===== src/rtl/seq_divider.sv =====
// Multi-cycle unsigned restoring divider producing one quotient bit per clock.
// A zero divisor skips the iterations and returns all-ones with the dividend as remainder.
module seq_divider #(
    parameter int unsigned MBITS = 16
) (
    input  logic             clk,
    input  logic             rst_n,
    input  logic             start,
    input  logic [MBITS-1:0] dividend,
    input  logic [MBITS-1:0] divisor,
    output logic [MBITS-1:0] quotient,
    output logic [MBITS-1:0] remainder,
    output logic             busy,
    output logic             done,
    output logic             div_by_zero
);

    localparam int unsigned CW = $clog2(MBITS + 1);

    typedef enum logic [1:0] {
        IDLE = 2'd0,
        CALC = 2'd1,
        DONE = 2'd2
    } state_t;

    state_t           state;
    logic [MBITS-1:0] d;
    logic [MBITS-1:0] q;
    logic [MBITS-1:0] r;
    logic [CW-1:0]    count;

    logic [MBITS:0]   rs;
    logic [MBITS:0]   trial;
    logic [MBITS-1:0] q_nxt;
    logic [MBITS-1:0] r_nxt;

    // {1'b1,~d}+1 is -d at MBITS+1 bits, so trial[MBITS] set means rs < d (borrow).
    assign rs    = {r, q[MBITS-1]};
    assign trial = rs + {1'b1, ~d} + (MBITS + 1)'(1);
    assign q_nxt = {q[MBITS-2:0], ~trial[MBITS]};
    assign r_nxt = trial[MBITS] ? rs[MBITS-1:0] : trial[MBITS-1:0];

    always_ff @(posedge clk or negedge rst_n) begin
        if (!rst_n) begin
            state       <= IDLE;
            d           <= '0;
            q           <= '0;
            r           <= '0;
            count       <= '0;
            quotient    <= '0;
            remainder   <= '0;
            busy        <= 1'b0;
            done        <= 1'b0;
            div_by_zero <= 1'b0;
        end else begin
            done <= 1'b0;
            case (state)
                IDLE, DONE: begin
                    if (start) begin
                        d <= divisor;
                        q <= dividend;
                        r <= '0;
                        if (divisor != '0) begin
                            count       <= CW'(MBITS);
                            busy        <= 1'b1;
                            div_by_zero <= 1'b0;
                            state       <= CALC;
                        end else begin
                            count       <= '0;
                            quotient    <= '1;
                            remainder   <= dividend;
                            div_by_zero <= 1'b1;
                            done        <= 1'b1;
                            state       <= DONE;
                        end
                    end else begin
                        state <= IDLE;
                    end
                end
                CALC: begin
                    q     <= q_nxt;
                    r     <= r_nxt;
                    count <= count - CW'(1);
                    // Last iteration: publish results straight from the step logic.
                    if (count == CW'(1)) begin
                        quotient  <= q_nxt;
                        remainder <= r_nxt;
                        busy      <= 1'b0;
                        done      <= 1'b1;
                        state     <= DONE;
                    end
                end
                default: begin
                    busy  <= 1'b0;
                    state <= IDLE;
                end
            endcase
        end
    end

endmodule


===== config.mk =====
export PLATFORM = asap7
export DESIGN_NAME = seq_divider
export DESIGN_NICKNAME = d
export VERILOG_FILES = /design/src/rtl/seq_divider.sv
export SDC_FILE = /design/constraint.sdc
export NUM_CORES = 1
export LEC_CHECK = 0
export CAP_MARGIN = 15
export CELL_PAD_IN_SITES_DETAIL_PLACEMENT = 0
export CELL_PAD_IN_SITES_GLOBAL_PLACEMENT = 2
export CORE_MARGIN = 1
export CORE_UTILIZATION = 39
export CORNER = BC
export CTS_CLUSTER_SIZE = 16
export DETAILED_ROUTE_END_ITERATION = 12
export DONT_BUFFER_PORTS = 1
export GPL_TIMING_DRIVEN = 1
export PLACE_DENSITY_LB_ADDON = 0.08
export RECOVER_POWER = 25
export SLEW_MARGIN = 20
export SYNTH_ARGS = -nofsm -noshare
export SYNTH_HDL_FRONTEND = slang
export SYNTH_SLANG_ARGS = --single-unit

===== constraint.sdc =====
# times in ps, capacitances in fF
create_clock -name clk -period 265 [get_ports clk]
set_input_delay 39.75 -clock clk [delete_from_list [all_inputs] [get_ports clk]]
set_output_delay 39.75 -clock clk [all_outputs]
set_load 0.5 [all_outputs]

# After elaboration in Yosys (flattened, before gate mapping)
# Index checks and enable logic that the tools add are counted.
totals:
  register_bits: 90
  inputBits: 35
  out_inout_bits: 35
  word_cells: 58
op_classes:
  add_sub_neg: 3
  n_eq_ne: 7
  n_mux: 28
  bitwise_logic: 2
  n_reduce_logical: 8
op_table:
  columns: ["operator", "count"]
  rows:
  - ["$mux 16", 9]
  - ["$pmux 16 s2", 4]
  - ["$add 17x1->17 const B", 1]
  - ["$add 17x17->17", 1]
  - ["$not 16->16", 1]
  - ["$reduce_bool 16->1", 1]
  - ["$mux 5", 2]
  - ["$pmux 5 s2", 1]
  - ["$ne 2x2->1 const B", 4]
  - ["$mux 1", 6]
  - ["$mux 2", 3]
  - ["$eq 5x1->1 const B", 1]
  - ["$sub 5x1->5 const B", 1]
  - ["$pmux 1 s2", 2]
  - ["$pmux 2 s2", 1]
  - ["$reduce_and 2->1", 2]
  - ["$reduce_and 4->1", 1]
  - ["$reduce_and 3->1", 1]
  - ["$eq 2x1->1 const B", 1]
  - ["$eq 2x2->1 const B", 1]
  - ["$logic_not 2->1", 1]
  - ["$reduce_bool 2->1", 1]
  - ["$reduce_or 2->1", 1]
  - ["$not 1->1", 1]

# Depth between registers and ports, before layout
# Gate-level depths: netlist of the first run.
depth:
  ltp_word: 6
  mapped_depth: 11
  mapped_depth_nobuf: 10

# Least setup slack after synthesis of the first run
# OpenSTA, ideal clock, no wires.
synth_path:
  path_type: "reg2reg"
  startpoint: "reg d[0]"
  endpoint: "reg remainder[5]"
  setup_time_ps: 15.5
  t_arrival_ps: 265.6
  required_ps: 249.5
  slack_ps: -16.1
  path_stages_with_launch: 12
  path_buffers: 1
  synth_period_minus_slack_ps: 281.1
  path_cell_list: "DFFASRHQNx1 -> INVx1 -> AND2x2 -> FAx1 -> MAJx2 -> OA211x2 -> OA21x2 -> OR2x2 -> BUFx6f -> XNOR2x1 -> OA211x2 -> AOI22x1"
synth_via:
  elab_chain_cells: 6
synth_lines:
  columns: ["item", "line", "source"]
  rows:
  - ["from (decl)", "27", "logic [MBITS-1:0] d;"]
  - ["from (signal assigned)", "60", "d <= divisor;"]
  - ["$not 16->16", "39", "assign trial = rs + {1'b1, ~d} + (MBITS + 1)'(1);"]
  - ["$add 17x17->17", "39", null]
  - ["$add 17x1->17", "39", null]
  - ["$mux 16", "41", "assign r_nxt = trial[MBITS] ? rs[MBITS-1:0] : trial[MBITS-1:0];"]
  - ["$mux 16", "85", "if (count == CW'(1)) begin"]
  - ["$pmux 16 s2", "57", "case (state)"]
  - ["to (signal assigned)", "71", "remainder <= dividend;"]
  - ["to (signal assigned)", "87", "remainder <= r_nxt;"]
  - ["to (decl)", "12", "output logic [MBITS-1:0] remainder,"]
# Every way passes these cells. The select of a mux whose other input is x is not followed.
# A chain may end at the register's enable or synchronous reset.

# Final worst setup path of the first run
layout_path:
  startpoint: "reg d[0]"
  endpoint: "reg remainder[13]"
# Same word-level chain as after synthesis.

==> results of run 1 <==
[cells in the final DEF, fill, tap and decap left out, types with 4 or more instances in the layout]
cell type    Yosys  routed
AO221x1          4       4
NOR2x1          19      19
BUFx2           21      46
BUFx4            0       9
AND4x1           7       6
AOI21x1         32      32
BUFx6f           2       6
OA21x2          16      17
AND2x2          24      24
AND3x1          19      19
AOI22x1         29      29
TIEHIx1          1      90
OA211x2         27      27
AO21x1          35      35
DFFASRHQNx1     90      90
OAI22x1          4       4
OR2x2            7       6
OA22x2           6       6
BUFx3            4      54
XNOR2x1          6       7
XNOR2x2         20      20
NAND2x1         27      27
AO22x1           7       7
AO32x1           5       5
INVx1           73      73
MAJx2            4       4
OR3x1           32      32
[routing by layer]
metal / track usage, % / vias up / wire length [µm]
M7: 0 / - / 0
M6: 0 / 0 / 0
M5: 2.05 / 0 / 63
M4: 2.39 / 58 / 133
M3: 18.2 / 287 / 990
M2: 21.5 / 3488 / 814
M1: - / 2194 / -
[repair_timing]
item	in CTS	in global routing
setup buffers	1	2
pin swaps	14	13
hold endpoints to repair	115	12
setup endpoints to repair	28	30
hold buffers	38	8
gates cloned	2	0
[cell type report]
class / instances / area share [%]
clock inverter: 6 / 1.32
tap: 104 / 3.15
timing repair buffer: 106 / 9.29
multi-input combinational: 361 / 42.2
tie: 90 / 4.09
inverter: 73 / 3.31
sequential: 90 / 35.4
clock buffer: 10 / 1.20
[critical path, delay by kind of cell (launching register included)]
family          cells  cell delay (ps)
xor+xnor            1               22
buf+inv             2               25
simple gates        2               41
compound gates      4               85
flops               1               46
fa+ha+maj           2               44
[worst min-delay path by stage]
stage | depth (start not counted) | slack [ps] | to | startpoint
finish | 2 | 3 | d[0] | start
global route | 2 | 0.1 | d[3] | start
CTS | 2 | 0.3 | d[3] | start
detailed placement | 0 | 31 | r[10] | rst_n
global placement | 0 | 29 | quotient[8] | rst_n
floorplan | 0 | 23 | busy | rst_n
[logic make-up (layout without fill, tap and decap cells)]
family                     Yosys count  in the layout  share of synthesized area, %
DFF                                 90             90                          42.7
and+or+nand+nor                    148            148                          17.0
other                                1             90                        0.0548
AOI/OAI and AO/OA                  178            179                          26.9
xor gates and xnor gates            28             29                          5.73
adders and majority gates            5              5                         0.913
buffers and inverters              100            195                          6.72
[flip-flops by register name (all words and copies together) (netlist names)]
signal and count:
d 16, done 1, quotient 16, remainder 16, count 5, div_by_zero 1
r 16, q 16, state 2, busy 1
[power breakdown]
group	leakage [µW]	switching, µW	total [µW]	internal (µW)
combinational	0.0375	1390	2940	1560
sequential	0.0108	268	1170	901
clock	0.00143	207	335	128
total	0.0497	1860	4450	2580
[metrics by stage]
stage          TNS [ps]  setup slack, ps  instance area (µm²)  total power [µW]  cells
2_1_floorplan      -170            -15.6                 83.8              3460    639
3_3_place_gp      -59.4            -6.00                 89.8              3970    773
3_5_place_dp       -149            -12.1                 89.8              3980    773
4_1_cts            -142            -12.5                 95.7              4440    830
5_1_grt            -287            -19.7                 96.4              4610    840
6_report           -176            -14.2                 96.4              4450    840
==> results.json, run 1 <==
{
  "status": "finished with violations",
  "violations": "max-slew violations, negative setup slack",
  "hold_slack_ps": 3.15,
  "grt_usage_pct": 9.05,
  "dr.pass1.iters": 4,
  "finClkSkew_ps": 6.28,
  "setup_viol_count_final": 20,
  "synth_area_um2": 79.9,
  "p_leak_uw": 0.0497,
  "rrSetupSlack_ps": -14,
  "hp-class": "input port to register",
  "powerDensity_nw_per_um2": 46200,
  "cts_tree": "done",
  "cts_buffers": 9,
  "grt_pass1_wl_mm": 2.99,
  "setup_ws_ps": -14.2,
  "rr_endpoint": "remainder[13]",
  "synthDistinctLibCells": 42,
  "antennaDiodeCount": 0,
  "startpoint": "d[0]",
  "clock_sinks": 90,
  "critPathCapture": "remainder[13]",
  "slew_headroom_pct": -10.1,
  "yosys_warnings": 1,
  "initial_core_util_pct": 39.9,
  "fin_nets": 767,
  "reg2reg_depth": 11,
  "netlist_instances": 550,
  "ant_nets": 0,
  "period_minus_slack_ps": 279,
  "vias_per_cell": 7.18,
  "area_growth_pct": 20.7,
  "multiInputGateArea_um2": 40.7,
  "htreeDepth": 3,
  "drt_iter0_drc": 107,
  "hold_violations": 0,
  "num_vias": 6027,
  "cp_max_fo": 5,
  "seq_area_frac_synth_pct": 42.7,
  "grt_remaining_overflow": 0,
  "dieArea_um2": 266,
  "dp_hpwl_mm": 1.49,
  "synth.avg_cell_area_um2": 0.145,
  "max_freq_mhz": 3580,
  "end_kind": "register",
  "core_um2": 200,
  "clk_pin_slew_worst_paths_ps": 24,
  "regArea_um2": 34.1,
  "ios": 70,
  "synthArstFlopShare_pct": 100,
  "utilization_pct": 48.1,
  "gp_congestion": 0.568,
  "synth_seq_cells": 90,
  "drv_slew": 66,
  "route.detailed.wl_per_inst_um": 2.38,
  "die_x_um": 16.3,
  "cp.required_ps": 301,
  "reg2reg_from": "d[0]",
  "synth_top_cell_area_share_pct": 42.7,
  "route.detailed.drc": 0,
  "grt_max_degree": 91,
  "synth_area_leaders": "DFFASRHQNx1, AOI22x1, AOI21x1",
  "drv_cap": 0,
  "drive_gt1_share_pct": 33.0,
  "cp_slowest_stage_delay_ps": 46,
  "grt_pass1_vias": 5531,
  "period_share_pct": 105,
  "wirelength_mm": 2.00,
  "port_buffers": 0,
  "nFillCells": 1065,
  "tightest_slew_ps": 352,
  "synth_commonest_cells": "DFFASRHQNx1, INVx1, AO21x1",
  "clkLatencyLatePin_ps": 53,
  "cts.path.max_buffers": 2,
  "die_y_um": 16.3,
  "ys.flop_type": "DFFASRHQNx1",
  "rsz0062_at_grt": "yes",
  "arrival_ps": 315,
  "crit_slowest_cell": "DFFASRHQNx1",
  "start_kind": "register",
  "synth_largest_area_cell": "DFFASRHQNx1",
  "path_cells": "INVx1 > AND2x2 > FAx1 > MAJx2 > OA211x2 > OA21x2 > OR2x6 > BUFx6f > XNOR2x1 > OA22x2 > AOI22x1",
  "rows": 52,
  "yosysMostFrequentCell": "DFFASRHQNx1",
  "clock-root-buffer": "BUFx4",
  "peakVddDrop_mv": 12.5,
  "criticalPathCategory": "register to register"
}
Note: power is estimated with default switching activity, not from simulation.
==> run 2: changes to the inputs <==
--- a/config.mk
+++ b/config.mk
@@ -9,7 +9,7 @@
 export CELL_PAD_IN_SITES_DETAIL_PLACEMENT = 0
 export CELL_PAD_IN_SITES_GLOBAL_PLACEMENT = 2
 export CORE_MARGIN = 1
-export CORE_UTILIZATION = 39
+export CORE_UTILIZATION = 40
 export CORNER = BC
 export CTS_CLUSTER_SIZE = 16
 export DETAILED_ROUTE_END_ITERATION = 12
==> constraint.sdc (replaced) <==
# times in ps, capacitances in fF
create_clock -name clk -period 290 [get_ports clk]
set_input_delay 29 -clock clk [delete_from_list [all_inputs] [get_ports clk]]
set_output_delay 29 -clock clk [all_outputs]
set_load 0.5 [all_outputs]
==> run 2 against run 1 <==
  * The run now ends clean
  * Critical path depth is 1 lower
  * Clock skew shrank 2.5 ps
  * Clock power decreased by 2%
  * Register-to-register slack improved by 26 ps
  * Worst hold slack improved by 0.13 ps
  * Fmax grew 0.19%
  * Die area is 2.2% lower
  * Core utilization fell by 0.43 points
  * Sequential share of layout area grew 0.73 points
  * Routed wire length fell by 1.2%
  * Critical endpoint is now remainder[12]
==> results.json, run 2 (synthesis results as in run 1) <==
{
  "startpoint": "d[0]",
  "clock_sinks": 90,
  "hold_slack_ps": 3.28,
  "p_total_uw": 3850,
  "gp_congestion": 0.580,
  "drv_slew": 0,
  "core_um2": 198,
  "route.detailed.drc": 0,
  "dp_hpwl_mm": 1.45,
  "drv_cap": 0,
  "cp_max_fo": 13,
  "tightest_slew_ps": 317,
  "finClkSkew_ps": 3.77,
  "grt_pass1_wl_mm": 3.01,
  "port_buffers": 0,
  "p_leak_uw": 0.0479,
  "clock-root-buffer": "BUFx4",
  "slew_headroom_pct": 0.802,
  "clk_pin_slew_worst_paths_ps": 21,
  "hp-class": "input port to register",
  "reg2reg_depth": 10,
  "route.detailed.wl_per_inst_um": 2.38,
  "grt_usage_pct": 9.14,
  "rr_endpoint": "remainder[12]",
  "grt_max_degree": 90,
  "cp.required_ps": 326,
  "setup-tns-final_ps": 0,
  "fin_nets": 757,
  "antennaDiodeCount": 0,
  "arrival_ps": 314,
  "criticalPathCategory": "register to register",
  "htreeDepth": 3,
  "utilization_pct": 47.7,
  "postCtsSetupRepairBufs": 0,
  "cts_tree": "done",
  "powerDensity_nw_per_um2": 40800,
  "dr.pass1.iters": 4,
  "die_x_um": 16.1,
  "dieArea_um2": 260,
  "drt_iter0_drc": 187,
  "rsz0062_at_grt": "no",
  "ios": 70,
  "area_growth_pct": 18.2,
  "start_kind": "register",
  "reg2reg_from": "d[0]",
  "final_cell_mix": "DFFASRHQNx1, TIEHIx1, INVx1",
  "setup_viol_count_final": 0,
  "period_minus_slack_ps": 279,
  "max_freq_mhz": 3590,
  "peakVddDrop_mv": 8.58,
  "cts_buffers": 9,
  "vias_per_cell": 7.31,
  "nFillCells": 1092,
  "period_share_pct": 96.1,
  "hold_violations": 0,
  "rows": 52,
  "drive_gt1_share_pct": 32.0,
  "rrSetupSlack_ps": 11,
  "critPathCapture": "remainder[12]",
  "grt_remaining_overflow": 0,
  "status": "completed",
  "num_vias": 6069,
  "end_kind": "register",
  "grt_pass1_vias": 5454,
  "wirelength_mm": 1.98,
  "cts.path.max_buffers": 2,
  "die_y_um": 16.1,
  "clkLatencyLatePin_ps": 49,
  "ant_nets": 0,
  "initial_core_util_pct": 40.4
}
[run 2: cell count changes in the layout (fill, tap and decap cells not counted), sizes merged]
cell | previous run | this run
CKINVDC | 3 | 1
INV | 76 | 75
BUF | 116 | 110
OA21 | 17 | 16
[run 2: critical path, stage by stage, from the launching register on]
cell and delay, ps:
DFFASRHQNx1 45, INVx1 9, AND2x2 17, FAx1 22, MAJx2 24, OA211x2 22, OA21x2 23, NOR2x2 17
OA21x2 36, OR3x1 32, AOI22x1 13
[run 2: metrics by stage]
step           instances  area (µm²)  setup WS [ps]
3_3_place_gp         741        86.8           11.3
2_1_floorplan        639        83.7           8.86
6_report             830        94.4           11.3
3_5_place_dp         741        86.8           8.64
4_1_cts              827        94.2           3.78
5_1_grt              830        94.4          0.214
[run 2: final cells by class]
type                            instances  area [µm²]  share of cell area (%)
Tap cell                              104        3.03                    3.21
Tie cell                               90        3.94                    4.17
Clock inverter                          3       0.525                   0.556
Sequential cell                        90        34.1                    36.1
Timing Repair Buffer                   97        7.44                    7.88
Clock buffer                           13        1.68                    1.78
Inverter                               73        3.19                    3.38
Multi-Input combinational cell        360        40.5                    42.9
[run 2: worst min path at each step]
stage	to	start	slack (ps)	depth (start not counted)
after floorplan	busy	rst_n	12	0
after global placement	quotient[0]	rst_n	20	0
after detailed placement	d[15]	rst_n	18	0
after CTS	d[8]	divisor[8]	0.1	3
after global routing	d[8]	divisor[8]	0.1	3
final	d[15]	divisor[15]	3	3
[run 2: repair_timing]
action	CTS	global route
endpoints found under the setup margin	0	9
hold buffers	70	2
hold endpoints to repair	137	2
[run 2: power breakdown]
part	leakage (µW)	switching, µW	internal (µW)	total [µW]
Sequential	0.0108	258	823	1080
Clock	0.00163	174	153	327
Combinational	0.0355	1210	1240	2440
Total	0.0479	1640	2210	3850
[run 2: per-layer routing]
metal | vias up | part of all wire [%] | routed length [µm] | GRT usage [%]
M1 | 2174 | - | - | -
M2 | 3522 | 41 | 813 | 22.1
M3 | 317 | 49 | 978 | 18.3
M4 | 56 | 6.7 | 132 | 1.86
M5 | 0 | 2.6 | 52 | 2.34
M6 | 0 | 0 | 0 | 0
M7 | - | 0 | 0 | 0
==> run 3: changes to the inputs <==
--- a/config.mk
+++ b/config.mk
@@ -15,7 +15,7 @@
 export DETAILED_ROUTE_END_ITERATION = 12
 export DONT_BUFFER_PORTS = 1
 export GPL_TIMING_DRIVEN = 1
-export PLACE_DENSITY_LB_ADDON = 0.08
+export PLACE_DENSITY = 0.76
 export RECOVER_POWER = 25
 export SLEW_MARGIN = 20
 export SYNTH_ARGS = -nofsm -noshare
==> run 3 against run 2 <==
  * Clock power is 11% lower
  * Die area is the same
  * Via count fell by 2.2%
  * Critical path depth stayed put
  * Combinational power barely moved
  * Cell area shrank 0.34%
  * First-iteration DRC count up 8.6%
  * Total power shrank 1.4%
  * Sequential cell count did not move
  * Worst hold slack got worse by 0.22 ps
  * Critical path type unchanged
  * Critical endpoint is now remainder[15]
  * Largest power group unchanged
==> results.json, run 3 (synthesis results as in run 1) <==
{
  "multiInputGateArea_um2": 40.5,
  "cp.required_ps": 326,
  "num_vias": 5938,
  "crit_buf_inv": 1,
  "cts.path.max_buffers": 2,
  "clkLatencyLatePin_ps": 51,
  "rsz0062_at_grt": "no",
  "core_um2": 198,
  "wl_m2_um": 777,
  "antennaDiodeCount": 0,
  "regArea_um2": 34.1,
  "grt_usage_pct": 8.85,
  "period_minus_slack_ps": 279,
  "wirelength_mm": 1.92,
  "utilization_pct": 47.6,
  "die_x_um": 16.1,
  "pre_cts_ws_ps": 7.44,
  "dp_hpwl_mm": 1.42,
  "start_kind": "register",
  "fin_nets": 757,
  "port_buffers": 0,
  "grt_remaining_overflow": 0,
  "hold_violations": 0,
  "cp_max_fo": 9,
  "cp_top_family": "compound AO/OA/AOI/OAI gates",
  "powerDensity_nw_per_um2": 40400,
  "final_cell_mix": "DFFASRHQNx1, TIEHIx1, BUFx2",
  "route.detailed.wl_per_inst_um": 2.31,
  "slew_headroom_pct": 17.2,
  "initial_core_util_pct": 40.4,
  "max_freq_mhz": 3580,
  "setup_viol_count_final": 0,
  "post_dp_cell_area_um2": 86.7,
  "end_kind": "register",
  "rows": 52,
  "arrival_ps": 315,
  "route.detailed.drc": 0,
  "crit_slowest_cell": "DFFASRHQNx1",
  "vias_per_cell": 7.15,
  "nFillCells": 1098,
  "tightest_slew_ps": 265,
  "grt_pass1_vias": 5478,
  "dr.pass1.iters": 4,
  "clk_pin_slew_worst_paths_ps": 22,
  "cp_slowest_stage_delay_ps": 46,
  "setup-tns-final_ps": 0,
  "gp_congestion": 0.584,
  "fin_area_um2": 94.1,
  "drive_gt1_share_pct": 32.0,
  "drt_iter0_drc": 203,
  "clock_sinks": 90,
  "m4_length_um": 122,
  "finClkSkew_ps": 5.09,
  "ios": 70,
  "m3WireLength_um": 950,
  "path_cells": "INVx1 > AND2x2 > FAx1 > MAJx2 > OA211x2 > OA21x2 > OR2x2 > XNOR2x1 > OA22x2 > AOI22x1",
  "drv_slew": 0,
  "period_share_pct": 96.3,
  "htreeDepth": 3,
  "ant_nets": 0,
  "drv_cap": 0,
  "status": "completed",
  "hp-class": "input port to register",
  "setup_ws_ps": 10.8,
  "area_growth_pct": 17.8,
  "peakVddDrop_mv": 9.42,
  "grt_pass1_wl_mm": 2.93,
  "criticalPathCategory": "register to register",
  "cts_tree": "done",
  "clock-root-buffer": "BUFx4",
  "dieArea_um2": 260,
  "die_y_um": 16.1,
  "grt_max_degree": 89,
  "cts_buffers": 9,
  "p_leak_uw": 0.0476
}
## run 3: cell types whose count changed in the layout (fill, tap and decap cells not counted), sizes merged
cell  previous run  this run
BUF            110       108
INV             75        77
## run 3: per-stage QoR
stage	hold WS, ps	total power [µW]	instances
global placement	20.0	3420	740
finish	3.07	3800	830
floorplan	12.1	3150	639
global route	0.276	3930	830
detailed placement	20.0	3430	740
CTS	0.110	3780	823
## run 3: cell type report
| type | count | share of cell area (%) |
|---|---|---|
| sequential | 90 | 36.3 |
| tap | 104 | 3.22 |
| clock inverter | 5 | 0.775 |
| multi-input combinational | 360 | 43.0 |
| inverter | 73 | 3.39 |
| timing repair buffer | 97 | 7.89 |
| tie | 90 | 4.18 |
| clock buffer | 11 | 1.24 |
## run 3: what timing repair did
item | 4_1_cts | 5_1_grt
hold buffers | 67 | 5
setup buffers | 0 | 0
endpoints found under the setup margin | 0 | 9
hold endpoints to repair | 137 | 16
## run 3: worst paths after layout
| path | start | to | slack, ps | depth (start not counted) |
|---|---|---|---|---|
| max | d[0] | remainder[15] | 11 | 10 |
| min | divisor[2] | d[2] | 3 | 3 |
| max reg2reg | d[0] | remainder[15] | 11 | 10 |
| min reg2reg | remainder[6] | remainder[6] | 39 | 1 |
| max in group asynchronous | rst_n | r[14] | 134 | 5 |
| min in group asynchronous | rst_n | d[12] | 14 | 4 |
## run 3: per-layer routing
layer	up-vias	part of all wire (%)	track usage, %
M4	64	6.4	2.03
M3	252	50	17.7
M7	-	0	0
M6	0	0	0
M1	2172	-	-
M2	3450	41	20.9
M5	0	3.5	2.66
## run 3: tightest hold or removal path: stages
cell,delay [ps]
BUFx2,11
AO21x1,14
BUFx2,13
## run 3: power by group
group	switching (µW)	total, µW	internal [µW]
clock network	182	292	109
registers	254	1080	822
logic	1200	2430	1230
total	1640	3800	2160
